### src/rtl/ternary_mvm_engine.sv
// Ternary matrix-vector multiply tile: loads runtime-sized 2-bit weights from a
// command/data stream, accumulates signed vector pairs and drains saturated results.
module ternary_mvm_engine #(
   parameter int IN_LEN    = 16,
   parameter int OUT_LEN   = 8,
   parameter int BIT_WIDTH = 8,
   parameter int ACC_WIDTH = BIT_WIDTH + 1 + $clog2(IN_LEN)
) (
   input  logic                   clk,
   input  logic                   rst_n,
   input  logic [2*BIT_WIDTH-1:0] in_data,
   input  logic                   in_cmd,
   input  logic                   in_valid,
   output logic                   in_ready,
   output logic [BIT_WIDTH-1:0]   out_data,
   output logic                   out_valid,
   input  logic                   out_ready,
   output logic [1:0]             state
);

   localparam int DW   = 2 * BIT_WIDTH;
   localparam int RW   = $clog2(IN_LEN);
   localparam int CW   = (OUT_LEN > 1) ? $clog2(OUT_LEN) : 1;
   localparam int MAXW = (OUT_LEN + BIT_WIDTH - 1) / BIT_WIDTH;
   localparam int WW   = (MAXW > 1) ? $clog2(MAXW) : 1;

   localparam logic signed [ACC_WIDTH-1:0] SAT_HI =
      {{(ACC_WIDTH-BIT_WIDTH+1){1'b0}}, {(BIT_WIDTH-1){1'b1}}};
   localparam logic signed [ACC_WIDTH-1:0] SAT_LO = ~SAT_HI;

   typedef enum logic [1:0] {IDLE = 2'd0, LOAD = 2'd1, MULT = 2'd2, DRAIN = 2'd3} state_t;

   state_t                       state_q, state_d;
   logic [RW-1:0]                rm1_q, rm1_d, row_q, row_d, rowp_q, rowp_d;
   logic [CW-1:0]                cm1_q, cm1_d, col_q, col_d;
   logic [WW-1:0]                word_q, word_d;
   logic [1:0]                   w_q [IN_LEN][OUT_LEN];
   logic [1:0]                   w_d [IN_LEN][OUT_LEN];
   logic signed [ACC_WIDTH-1:0]  acc_q [OUT_LEN];
   logic signed [ACC_WIDTH-1:0]  acc_d [OUT_LEN];
   logic                         out_valid_q, out_valid_d;
   logic [BIT_WIDTH-1:0]         out_data_q, out_data_d;

   logic                         accept, clear_acc;
   logic [3:0]                   opcode, r_fld, c_fld;
   logic [RW-1:0]                r_sat, r1;
   logic [CW-1:0]                c_sat, col_nx;
   logic signed [BIT_WIDTH-1:0]  x0, x1;

   function automatic logic signed [ACC_WIDTH-1:0] term(input logic [1:0] w,
                                                        input logic signed [BIT_WIDTH-1:0] x);
      logic signed [ACC_WIDTH-1:0] ext;
      ext = {{(ACC_WIDTH-BIT_WIDTH){x[BIT_WIDTH-1]}}, x};
      if (w == 2'b01)      return ext;
      else if (w == 2'b11) return -ext;
      else                 return '0;
   endfunction

   function automatic logic [BIT_WIDTH-1:0] sat(input logic signed [ACC_WIDTH-1:0] a);
      if (a > SAT_HI)      return SAT_HI[BIT_WIDTH-1:0];
      else if (a < SAT_LO) return SAT_LO[BIT_WIDTH-1:0];
      else                 return a[BIT_WIDTH-1:0];
   endfunction

   assign in_ready  = (state_q != DRAIN);
   assign out_valid = out_valid_q;
   assign out_data  = out_data_q;
   assign state     = state_q;

   assign accept = in_valid & in_ready;
   assign opcode = in_data[DW-1 -: 4];
   assign r_fld  = in_data[DW-5 -: 4];
   assign c_fld  = in_data[DW-9 -: 4];
   assign r_sat  = (int'(r_fld) > IN_LEN - 1)  ? RW'(IN_LEN - 1)  : RW'(r_fld);
   assign c_sat  = (int'(c_fld) > OUT_LEN - 1) ? CW'(OUT_LEN - 1) : CW'(c_fld);
   assign x0     = in_data[DW-1:BIT_WIDTH];
   assign x1     = in_data[BIT_WIDTH-1:0];
   assign r1     = rowp_q | RW'(1);
   assign col_nx = col_q + CW'(1);

   always_comb begin
      state_d     = state_q;
      rm1_d       = rm1_q;
      cm1_d       = cm1_q;
      row_d       = row_q;
      word_d      = word_q;
      rowp_d      = rowp_q;
      col_d       = col_q;
      w_d         = w_q;
      acc_d       = acc_q;
      out_valid_d = out_valid_q;
      out_data_d  = out_data_q;
      clear_acc   = 1'b0;

      case (state_q)
         IDLE: begin
            if (accept && in_cmd) begin
               if (opcode == 4'hA) begin
                  rm1_d   = r_sat;
                  cm1_d   = c_sat;
                  row_d   = '0;
                  word_d  = '0;
                  state_d = LOAD;
               end else if (opcode == 4'hF) begin
                  rowp_d    = '0;
                  clear_acc = 1'b1;
                  state_d   = MULT;
               end else if (opcode == 4'hC) begin
                  for (int r = 0; r < IN_LEN; r++)
                     for (int c = 0; c < OUT_LEN; c++)
                        w_d[r][c] = 2'b00;
               end
            end
         end
         LOAD: begin
            if (accept && in_cmd) begin
               if (opcode == 4'h0) state_d = IDLE;
            end else if (accept) begin
               for (int c = 0; c < OUT_LEN; c++)
                  if ((c / BIT_WIDTH == int'(word_q)) && (c <= int'(cm1_q)))
                     w_d[row_q][c] = in_data[2*(c%BIT_WIDTH)+1 -: 2];
               if (int'(word_q) == int'(cm1_q) / BIT_WIDTH) begin
                  word_d = '0;
                  if (row_q == rm1_q) begin
                     rowp_d    = '0;
                     clear_acc = 1'b1;
                     state_d   = MULT;
                  end else begin
                     row_d = row_q + RW'(1);
                  end
               end else begin
                  word_d = word_q + WW'(1);
               end
            end
         end
         MULT: begin
            if (accept && in_cmd) begin
               if (opcode == 4'h0) begin
                  clear_acc = 1'b1;
                  state_d   = IDLE;
               end
            end else if (accept) begin
               for (int j = 0; j < OUT_LEN; j++)
                  if (j <= int'(cm1_q))
                     acc_d[j] = acc_q[j] + term(w_q[rowp_q][j], x0)
                                + ((r1 <= rm1_q) ? term(w_q[r1][j], x1) : '0);
               // The first result is registered on the same edge as the last vector word.
               if (r1 >= rm1_q) begin
                  col_d       = '0;
                  out_valid_d = 1'b1;
                  out_data_d  = sat(acc_d[0]);
                  state_d     = DRAIN;
               end else begin
                  rowp_d = rowp_q + RW'(2);
               end
            end
         end
         DRAIN: begin
            if (out_ready) begin
               if (col_q == cm1_q) begin
                  out_valid_d = 1'b0;
                  rowp_d      = '0;
                  clear_acc   = 1'b1;
                  state_d     = MULT;
               end else begin
                  col_d      = col_nx;
                  out_data_d = sat(acc_q[col_nx]);
               end
            end
         end
         default: state_d = IDLE;
      endcase

      if (clear_acc)
         for (int j = 0; j < OUT_LEN; j++)
            acc_d[j] = '0;
   end

   always_ff @(posedge clk or negedge rst_n) begin
      if (!rst_n) begin
         state_q     <= IDLE;
         rm1_q       <= RW'(IN_LEN - 1);
         cm1_q       <= CW'(OUT_LEN - 1);
         row_q       <= '0;
         word_q      <= '0;
         rowp_q      <= '0;
         col_q       <= '0;
         out_valid_q <= 1'b0;
         out_data_q  <= '0;
         for (int r = 0; r < IN_LEN; r++)
            for (int c = 0; c < OUT_LEN; c++)
               w_q[r][c] <= 2'b00;
         for (int j = 0; j < OUT_LEN; j++)
            acc_q[j] <= '0;
      end else begin
         state_q     <= state_d;
         rm1_q       <= rm1_d;
         cm1_q       <= cm1_d;
         row_q       <= row_d;
         word_q      <= word_d;
         rowp_q      <= rowp_d;
         col_q       <= col_d;
         out_valid_q <= out_valid_d;
         out_data_q  <= out_data_d;
         w_q         <= w_d;
         acc_q       <= acc_d;
      end
   end

endmodule

### config.mk
export PLATFORM = ihp-sg13g2
export DESIGN_NAME = ternary_mvm_engine
export DESIGN_NICKNAME = d
export VERILOG_FILES = /design/src/rtl/ternary_mvm_engine.sv
export SDC_FILE = /design/constraint.sdc
export NUM_CORES = 1
export LEC_CHECK = 0
export BUFFER_PORTS_ARGS = -buffer_cell sg13g2_buf_2
export CAP_MARGIN = 25
export CORE_MARGIN = 17
export CORE_UTILIZATION = 55
export CTS_BUF_LIST = sg13g2_buf_8
export CTS_CLUSTER_DIAMETER = 60
export CTS_CLUSTER_SIZE = 4
export DETAILED_ROUTE_END_ITERATION = 10
export GPL_ROUTABILITY_DRIVEN = 0
export PLACE_DENSITY = 0.72
export SLEW_MARGIN = 0
export SYNTH_ARGS = -nofsm -noshare
export SYNTH_HDL_FRONTEND = slang
export SYNTH_SLANG_ARGS = --single-unit
### constraint.sdc
create_clock -name clk -period 3.45 [get_ports clk]
set_input_delay 0.1725 -clock clk [delete_from_list [all_inputs] [get_ports clk]]
set_output_delay 0.1725 -clock clk [all_outputs]
set_load 0.01 [all_outputs]
* Yosys cells after proc, flatten, opt, wreduce, memory -nomap -nowiden *
Cells that the tools add are included.

word-level totals
  bits in registers = 390
  bits of input ports = 21
  output and inout bits = 12
  logic and storage cells = 554

operators by class
  add/subtract/negate cells = 22
  $lt $le $gt $ge = 19
  equality and inequality tests = 66
  mux-type cells = 257
  bitwise operators = 6
  reduce and logical (&&, ||, !) cells = 39

operator list
  kind                 number
  $mux 256             35
  $bwmux 256           8
  $mux 13              111
  $demux 16 s4         8
  $pmux 256 s2         1
  $mux 104             4
  $add 13x13->13       16
  $bmux 16 s4          2
  $mux 16              5
  $mux 8               10
  $mux 4               19
  $ne 2x2->1 const B   20
  $bmux 13 s3          1
  $eq 2x2->1 const B   18
  $eq 2x1->1 const B   17
  $logic_not 32->1     1
  $mux 2               14
  $reduce_and 4->1     7
  $gt 13x8->1 const B  2
  $lt 13x8->1 const B  2
  $neg 8->13           2
  $reduce_bool 2->1    11
  $mux 1               21
  $mux 3               6
  41 further kinds     68

* Logic depth before layout (Yosys ltp) *
Gate-level depths: netlist (run 1).

  word-level depth = 45
  depth in mapped cells = 27
  gate-level depth less buffers = 17

* Least setup slack after synthesis (run 1) *
OpenSTA, ideal clock, no wires.

  kind = flip-flop to flip-flop
  from = register rowp_q[1]
  to = register out_data_q[0], in the netlist out_data[0]
  setup time = 139 ps
  arrival time = 2962 ps
  data required time = 3311 ps
  slack = 349 ps
  stages on the path, launching flop included = 27
  path buffers = 9
  period minus slack after synthesis = 3101 ps
  cells stage by stage = dfrbpq_1 buf_16 buf_16 mux4_1 mux2_1 buf_8 and4_1 a221oi_1 and3_1 buf_8 nor4_2 nor3_2 buf_8 nand3_1 a221oi_1 buf_4 nor4_1 nor4_2 a22oi_1 buf_8 mux2_2 xnor2_1 buf_8 nand3b_1 o21ai_1 buf_4 a221oi_1

between the ends
  word-level cells in the longest chain between the ends = 19
  elaborated cells between the ends (all ways) = 37
  those cells by class = add/sub: 2; order compare: 4; eq/ne: 5; mux: 23; bitwise: 2; reduce/logical: 1

ends and longest elaborated chain
  element                                  RTL line  source
  start, declared                          34        logic [RW-1:0] rm1_q, rm1_d, row_q, row_d, rowp_q, rowp_d;
  start signal, assigned                   201       rowp_q <= rowp_d;
  $not 4->5 (on tied branches)             145, 146
  $bmux 16 s4 (on tied branches)           145, 146
  $mux 16 (on tied branches) (2 in a row)  n/a
  $eq 2x2->1                               55        else if (w == 2'b11) return -ext;
  $mux 13                                  55
  $mux 13                                  54        if (w == 2'b01) return ext;
  $mux 13                                  142       end else if (accept) begin
  $mux 13                                  137       if (accept && in_cmd) begin
  [2 not listed]                           n/a
  $add 13x13->13                           146       + ((r1 <= rm1_q) ? term(w_q[r1][j], x1) : '0);
  $lt 13x8->1                              61        else if (a < SAT_LO) return SAT_LO[BIT_WIDTH-1:0];
  $mux 8                                   61
  $mux 8                                   60        if (a > SAT_HI) return SAT_HI[BIT_WIDTH-1:0];
  $mux 8                                   148       if (r1 >= rm1_q) begin
  $mux 8                                   142
  $mux 8                                   137
  $pmux 8 s2                               95        case (state_q)
  end signal, assigned                     204       out_data_q <= out_data_d;
  end, declared                            42        logic [BIT_WIDTH-1:0] out_data_q, out_data_d;

Several ways; a longest one is shown, not always the timed one. The select of a mux whose other input is x is not followed.
A chain may end at the register's enable or synchronous reset.

* Worst setup path after layout (run 1) *
  from = register rowp_q[2]
  to = register out_data_q[3], in the netlist out_data[3]

The elaborated chain is that of the path after synthesis.

==> results.sh, run 1 <==
export IMPL_wirelength_mm=133
export IMPL_clock_sinks=388
export IMPL_ys_seq_area_frac=0.342
export IMPL_die_w_um=352
export IMPL_timing_fmax_mhz=293
export IMPL_status="finished, violations left"
export IMPL_drt_metal2_wl_mm=62.2
export IMPL_numCtsBuffers=119
export IMPL_fin_crit_sh=0.989
export IMPL_period_minus_slack_ns=3.41
export IMPL_drt_first_pass_iters=5
export IMPL_synth_seq_cells=388
export IMPL_power_density_mw_per_mm2=260
export IMPL_slew_viol_final=0
export IMPL_setup_viol=0
export IMPL_hold_violations=0
export IMPL_rsz0062_at_grt="true"
export IMPL_critPathLaunchType="flip-flop"
export IMPL_grt_ovfl_total=0
export IMPL_clkSlewWorstSetupHoldPaths_ns=0.03
export IMPL_final_area_sq_mm=0.0587
export IMPL_final_nets=4062
export IMPL_cts_path_max_buffers=3
export IMPL_ff2ff_path_depth=23
export IMPL_crit_fanout=8
export IMPL_layout_commonest_cell="o21ai_1"
export IMPL_drive_gt1_frac=0.0881
export IMPL_drc_errors=0
export IMPL_start_util=0.558
export IMPL_wl_metal4_mm=7.68
export IMPL_wl_per_cell_um=32.8
export IMPL_dr_first_iter_drc_count=2502
export IMPL_die_height_um=352
export IMPL_violations="max-fanout violations"
export IMPL_drv_fanout=1
export IMPL_core_sq_mm=0.0997
export IMPL_relSlewSlack=0.696
export IMPL_area_delta_synth_final_pct=5.50
export IMPL_total_power_mw=15.3
export IMPL_avgSynthCellArea_sq_um=14.5
export IMPL_worst_pin_slew_ns=0.763
export IMPL_clock_root_buffer="buf_8"
export IMPL_final_cell_mix="791 x o21ai_1, 501 x buf_1, 385 x dfrbpq_1, 339 x nand2_1, 234 x nor2_1"
export IMPL_grt_pass1_vias=27200
export IMPL_cp_required_ns=3.67
export IMPL_yosysUniqueCellTypes=42
export IMPL_cap_viol_max_count=0
export IMPL_hold_path_depth=2
export IMPL_dpl_cell_area_sq_mm=0.0546
export IMPL_synth_area_sq_mm=0.0556
export IMPL_ant_nets=0
export IMPL_grt_pass1_wl_mm=196
export IMPL_antenna_found_initial=0
export IMPL_row_count=83
export IMPL_num_vias=28900
export IMPL_fin_worst_skew_ns=0.0191
export IMPL_track_usage=0.136
export IMPL_post_route_util=0.589
export IMPL_fin_setup_tns_ns=0
export IMPL_hold_buffers=0
export IMPL_viasPerCell=7.12
export IMPL_dp_hpwl_mm=103
export IMPL_synth_ff_type="dfrbpq_1"
export IMPL_cts_tree="done"
export IMPL_num_io_pins=33
export IMPL_crit_path_end_kind="flip-flop"
export IMPL_leakagePower_nw=2890
export IMPL_cp_arrival_ns=3.64
export IMPL_dieArea_sq_mm=0.124
export IMPL_yosysWarnings=1
export IMPL_nWellTaps=0
export IMPL_htreeDepth=4
export IMPL_syn_nets=3863
export IMPL_vdd_drop_max_v=0.00519
export IMPL_syn_inst=3842
export IMPL_crit_type="flip-flop to flip-flop"
export IMPL_clk_latency_ns=0.38
export IMPL_grt_max_degree=17
export IMPL_fin_hold_ws_ns=0.0465
export IMPL_portBuffers=32
export IMPL_hold_path_class="input port to flip-flop"
export IMPL_wl_metal3_mm=62.4
export IMPL_antennaDiodeCount=0
state kept, by name (all words and copies together) (netlist names):
register	flops
rowp_q	3
acc_q	104
out_data	8
w_q	256
out_valid	1
row_q	4
state	2
rm1_q	4
cm1_q	3
col_q	3
worst paths after layout:
check,start,to,slack [ns]
max in group asynchronous,rst_n,w_q[5],2.26
min,in_data[10],rm1_q[2],0.05
min reg2reg,w_q[88],w_q[88],0.29
max,rowp_q[2],out_data[3],0.04
max reg2reg,rowp_q[2],out_data[3],0.04
min in group asynchronous,rst_n,w_q[157],0.21
report_power, final:
group	internal [mW]	switching, mW	total, mW
registers	6.58	0.312	6.89
logic	1.85	2.28	4.12
clock network	2.74	1.51	4.25
total	11.2	4.10	15.3
per-stage QoR:
stage	instances	setup slack, ns
floorplan	3842	0.349
global placement	3845	0.0262
detailed placement	3845	-0.0305
CTS	3994	0.00236
global route	4062	-0.119
finish	4062	0.0373
kinds of logic after synthesis:
logic type / Yosys count / share of synthesized area
buf+inv: 650 / 0.109
flops: 388 / 0.342
compound gates: 1200 / 0.209
mux: 166 / 0.0863
simple gates: 1160 / 0.182
xor+xnor: 278 / 0.0725
routing by layer:
metal,share of wire,GRT usage,vias up
Metal1,-,-,14000
Metal2,0.47,0.312,13700
Metal3,0.47,0.234,1196
Metal4,0.058,0.00341,61
Metal5,0.0065,0.00199,-
synth_stat cells, types with 53 or more instances:
| cell | number | area share |
|---|---|---|
| nand2_1 | 340 | 0.044 |
| mux2_1 | 70 | 0.023 |
| a21o_1 | 107 | 0.024 |
| nor2_1 | 235 | 0.031 |
| nand3_1 | 131 | 0.021 |
| and2_1 | 67 | 0.011 |
| inv_1 | 99 | 0.0097 |
| buf_1 | 392 | 0.051 |
| nand2b_1 | 54 | 0.0088 |
| mux4_1 | 89 | 0.061 |
| a21oi_1 | 207 | 0.034 |
| nor3_1 | 69 | 0.011 |
| xor2_1 | 53 | 0.014 |
| xnor2_1 | 225 | 0.059 |
| buf_4 | 59 | 0.015 |
| dfrbpq_1 | 388 | 0.34 |
| o21ai_1 | 791 | 0.13 |
critical path: stages (launching register included):
cell,delay [ns]
dfrbpq_2,0.20
buf_4,0.11
a22oi_1,0.10
a21o_2,0.17
buf_2,0.15
and4_2,0.25
o21ai_1,0.11
and3_2,0.14
nor3_1,0.15
nor3_2,0.10
buf_1,0.08
a21oi_1,0.12
a21oi_2,0.11
buf_1,0.12
nor3_2,0.17
o21ai_1,0.10
a22oi_1,0.16
buf_1,0.12
mux2_1,0.16
xnor2_1,0.13
nor3_2,0.13
buf_2,0.12
o21ai_1,0.07
a221oi_1,0.16
timing repair:
item	4_1_cts	5_1_grt
setup endpoints to repair	11	44
setup buffers	7	68
resized for setup	2	83
pin swaps	5	74
final cells by class:
type	instances	area, sq um
inverters	103	568
repair buffers	625	5220
clock buffers	129	3040
clock inverters	13	83.5
flip-flops and latches	388	19000
multi-input cells	2804	30800
fillers	5348	41000
(Power assumes the default switching activity.)
==> run 2: changes to the inputs <==
--- a/config.mk
+++ b/config.mk
@@ -7,15 +7,17 @@
 export LEC_CHECK = 0
 export BUFFER_PORTS_ARGS = -buffer_cell sg13g2_buf_2
 export CAP_MARGIN = 25
+export CELL_PAD_IN_SITES_DETAIL_PLACEMENT = 2
+export CELL_PAD_IN_SITES_GLOBAL_PLACEMENT = 2
 export CORE_MARGIN = 17
-export CORE_UTILIZATION = 55
+export CORE_UTILIZATION = 43
 export CTS_BUF_LIST = sg13g2_buf_8
 export CTS_CLUSTER_DIAMETER = 60
 export CTS_CLUSTER_SIZE = 4
 export DETAILED_ROUTE_END_ITERATION = 10
 export GPL_ROUTABILITY_DRIVEN = 0
-export PLACE_DENSITY = 0.72
-export SLEW_MARGIN = 0
+export PLACE_DENSITY_LB_ADDON = 0.1
+export SLEW_MARGIN = 20
 export SYNTH_ARGS = -nofsm -noshare
 export SYNTH_HDL_FRONTEND = slang
 export SYNTH_SLANG_ARGS = --single-unit
==> run 2 against run 1 <==
Against the previous run: the flow finishes with violations (max-fanout violations, negative setup slack); combinational power increased by 8.3%; clock power increased by 2%; routed wire length increased by 30%; total power increased by 3.0%; core utilization decreased by 11 points; sequential share of layout area decreased by 1.2 points; first-iteration DRC count decreased by 15%; clock skew increased by 0.0069 ns; worst hold slack improved by 0.031 ns; die area increased by 25%; critical path type unchanged; highest routed layer unchanged.
==> results.sh, run 2 (synthesis gave the netlist of run 1 again) <==
export IMPL_cp_arrival_ns=3.99
export IMPL_violations="max-fanout violations, negative setup slack"
export IMPL_crit_fanout=8
export IMPL_drv_fanout=1
export IMPL_final_cell_mix="791 x o21ai_1, 695 x buf_1, 385 x dfrbpq_1, 332 x nand2_1, 229 x nor2_1"
export IMPL_grt_pass1_wl_mm=247
export IMPL_status="finished, violations left"
export IMPL_power_frac_comb=0.284
export IMPL_grt_ovfl_total=0
export IMPL_wl_per_cell_um=40.2
export IMPL_hold_path_class="input port to flip-flop"
export IMPL_start_util=0.436
export IMPL_dieArea_sq_mm=0.155
export IMPL_nWellTaps=0
export IMPL_antennaDiodeCount=0
export IMPL_hold_violations=0
export IMPL_r2r_end="acc_q[2]"
export IMPL_cts_tree="done"
export IMPL_dp_hpwl_mm=133
export IMPL_hold_path_depth=2
export IMPL_vdd_drop_max_v=0.00722
export IMPL_num_io_pins=33
export IMPL_slew_viol_final=0
export IMPL_die_height_um=394
export IMPL_drc_errors=0
export IMPL_crit_type="flip-flop to flip-flop"
export IMPL_maxUsedRoutingLayer="Metal5"
export IMPL_layout_commonest_cell="o21ai_1"
export IMPL_viasPerCell=7.09
export IMPL_reg2reg_from="rowp_q[1]"
export IMPL_dr_first_iter_drc_count=2131
export IMPL_final_nets=4301
export IMPL_ff2ff_path_depth=37
export IMPL_clkSlewWorstSetupHoldPaths_ns=0.03
export IMPL_area_delta_synth_final_pct=9.71
export IMPL_crit_path_end_kind="flip-flop"
export IMPL_numCtsBuffers=121
export IMPL_wl_metal3_mm=76.9
export IMPL_rsz0062_at_grt="true"
export IMPL_row_count=94
export IMPL_fin_worst_skew_ns=0.0260
export IMPL_hold_buffers=0
export IMPL_setup_viol=10
export IMPL_dp_cells=4012
export IMPL_fin_crit_sh=1.08
export IMPL_worst_pin_slew_ns=0.782
export IMPL_power_density_mw_per_mm2=258
export IMPL_final_area_sq_mm=0.0610
export IMPL_grt_pass1_vias=30900
export IMPL_critPathLaunchType="flip-flop"
export IMPL_clk_latency_ns=0.40
export IMPL_relSlewSlack=0.688
export IMPL_period_minus_slack_ns=3.72
export IMPL_multi_input_area_sq_mm=0.0310
export IMPL_rrSetupSlack_ns=-0.27
export IMPL_cp_required_ns=3.71
export IMPL_drt_metal2_wl_mm=88.9
export IMPL_largest_reg_flops=256
export IMPL_cts_path_max_buffers=3
export IMPL_clock_sinks=388
export IMPL_dpl_cell_area_sq_mm=0.0559
export IMPL_regMostFlops="w_q"
export IMPL_wirelength_mm=173
export IMPL_portBuffers=32
export IMPL_drive_gt1_frac=0.103
export IMPL_core_sq_mm=0.128
export IMPL_clock_root_buffer="buf_8"
export IMPL_seqCellArea_sq_mm=0.0190
export IMPL_timing_fmax_mhz=269
export IMPL_track_usage=0.138
export IMPL_fillers=8324
export IMPL_p_int_mw=11.3
export IMPL_p_switching_mw=4.47
export IMPL_num_vias=30500
export IMPL_slowest_stage="dfrbpq_2"
export IMPL_switching_share=0.284
export IMPL_die_w_um=394
export IMPL_crit_top_cell="buf_1"
export IMPL_sequentialPowerShare=0.440
export IMPL_drt_first_pass_iters=5
export IMPL_slowest_delay_ns=0.20
export IMPL_min_from="in_data[10]"
export IMPL_cap_viol_max_count=0
export IMPL_wl_metal4_mm=6.77
export IMPL_layout_cells_non_filler=4303
export IMPL_pwr_share_clk=0.276
export IMPL_leakagePower_nw=4400
export IMPL_worst_slack_ns=-0.272
export IMPL_hold_path_end="rm1_q[2]"
export IMPL_htreeDepth=4
export IMPL_ant_nets=0
export IMPL_antenna_found_initial=1
export IMPL_grt_max_degree=17
## run 2: layer usage
layer   up-vias  track usage
Metal1    14500            -
Metal2    15200        0.331
Metal3      829        0.226
Metal4       19      0.00519
Metal5        -            0
## run 2: final cells by class
cell class | instances | share of cell area
Clock inverter | 17 | 0.00184
Inverter | 103 | 0.00930
Timing Repair Buffer | 862 | 0.119
Clock buffer | 129 | 0.0499
Sequential cell | 388 | 0.312
Multi-Input combinational cell | 2804 | 0.508
## run 2: through the flow
step | setup TNS [ns] | power (mW) | hold slack [ns] | utilization | setup WS (ns)
after CTS | -0.00291 | 15.5 | 0.0308 | 0.466 | -0.00291
final | -1.45 | 15.7 | 0.0774 | 0.478 | -0.272
after detailed placement | -3.51 | 11.1 | 0.285 | 0.438 | -0.334
after floorplan | 0 | 9.97 | 0.269 | - | 0.349
after global placement | -0.963 | 11.0 | 0.279 | 0.438 | -0.220
after global routing | -6.81 | 16.3 | 0.0339 | 0.478 | -0.550
## run 2: how the worst max path moves through the flow
stage / start / endpoint
after floorplan: rowp_q[1] / out_data[0]
after global placement: rowp_q[3] / acc_q[21]
after detailed placement: rowp_q[3] / acc_q[21]
after CTS: rowp_q[3] / out_data[3]
after global routing: rowp_q[1] / acc_q[2]
final: rowp_q[1] / acc_q[2]
## run 2: worst max-delay path: cells and delay by family, from the launching register on
| kind | cells | cell delay, ns |
|---|---|---|
| muxes | 1 | 0.17 |
| xor gates and xnor gates | 3 | 0.37 |
| AOI/OAI and AO/OA | 3 | 0.32 |
| and+or+nand+nor | 1 | 0.11 |
| DFF | 1 | 0.20 |
| buffers and inverters | 29 | 2.40 |
## run 2: power groups by stage
stage	Clock, mW	Combinational (mW)	Sequential (mW)
floorplan	0	3.27	6.70
global placement	0	4.02	6.96
detailed placement	0	4.16	6.97
CTS	4.34	4.21	6.92
global route	4.57	4.76	6.96
finish	4.35	4.46	6.92
## run 2: timing repair
| action | CTS | global route |
|---|---|---|
| endpoints found under the setup margin | 33 | 47 |
| setup buffers | 24 | 124 |
| resized for setup | 39 | 124 |
| pin swaps | 23 | 119 |
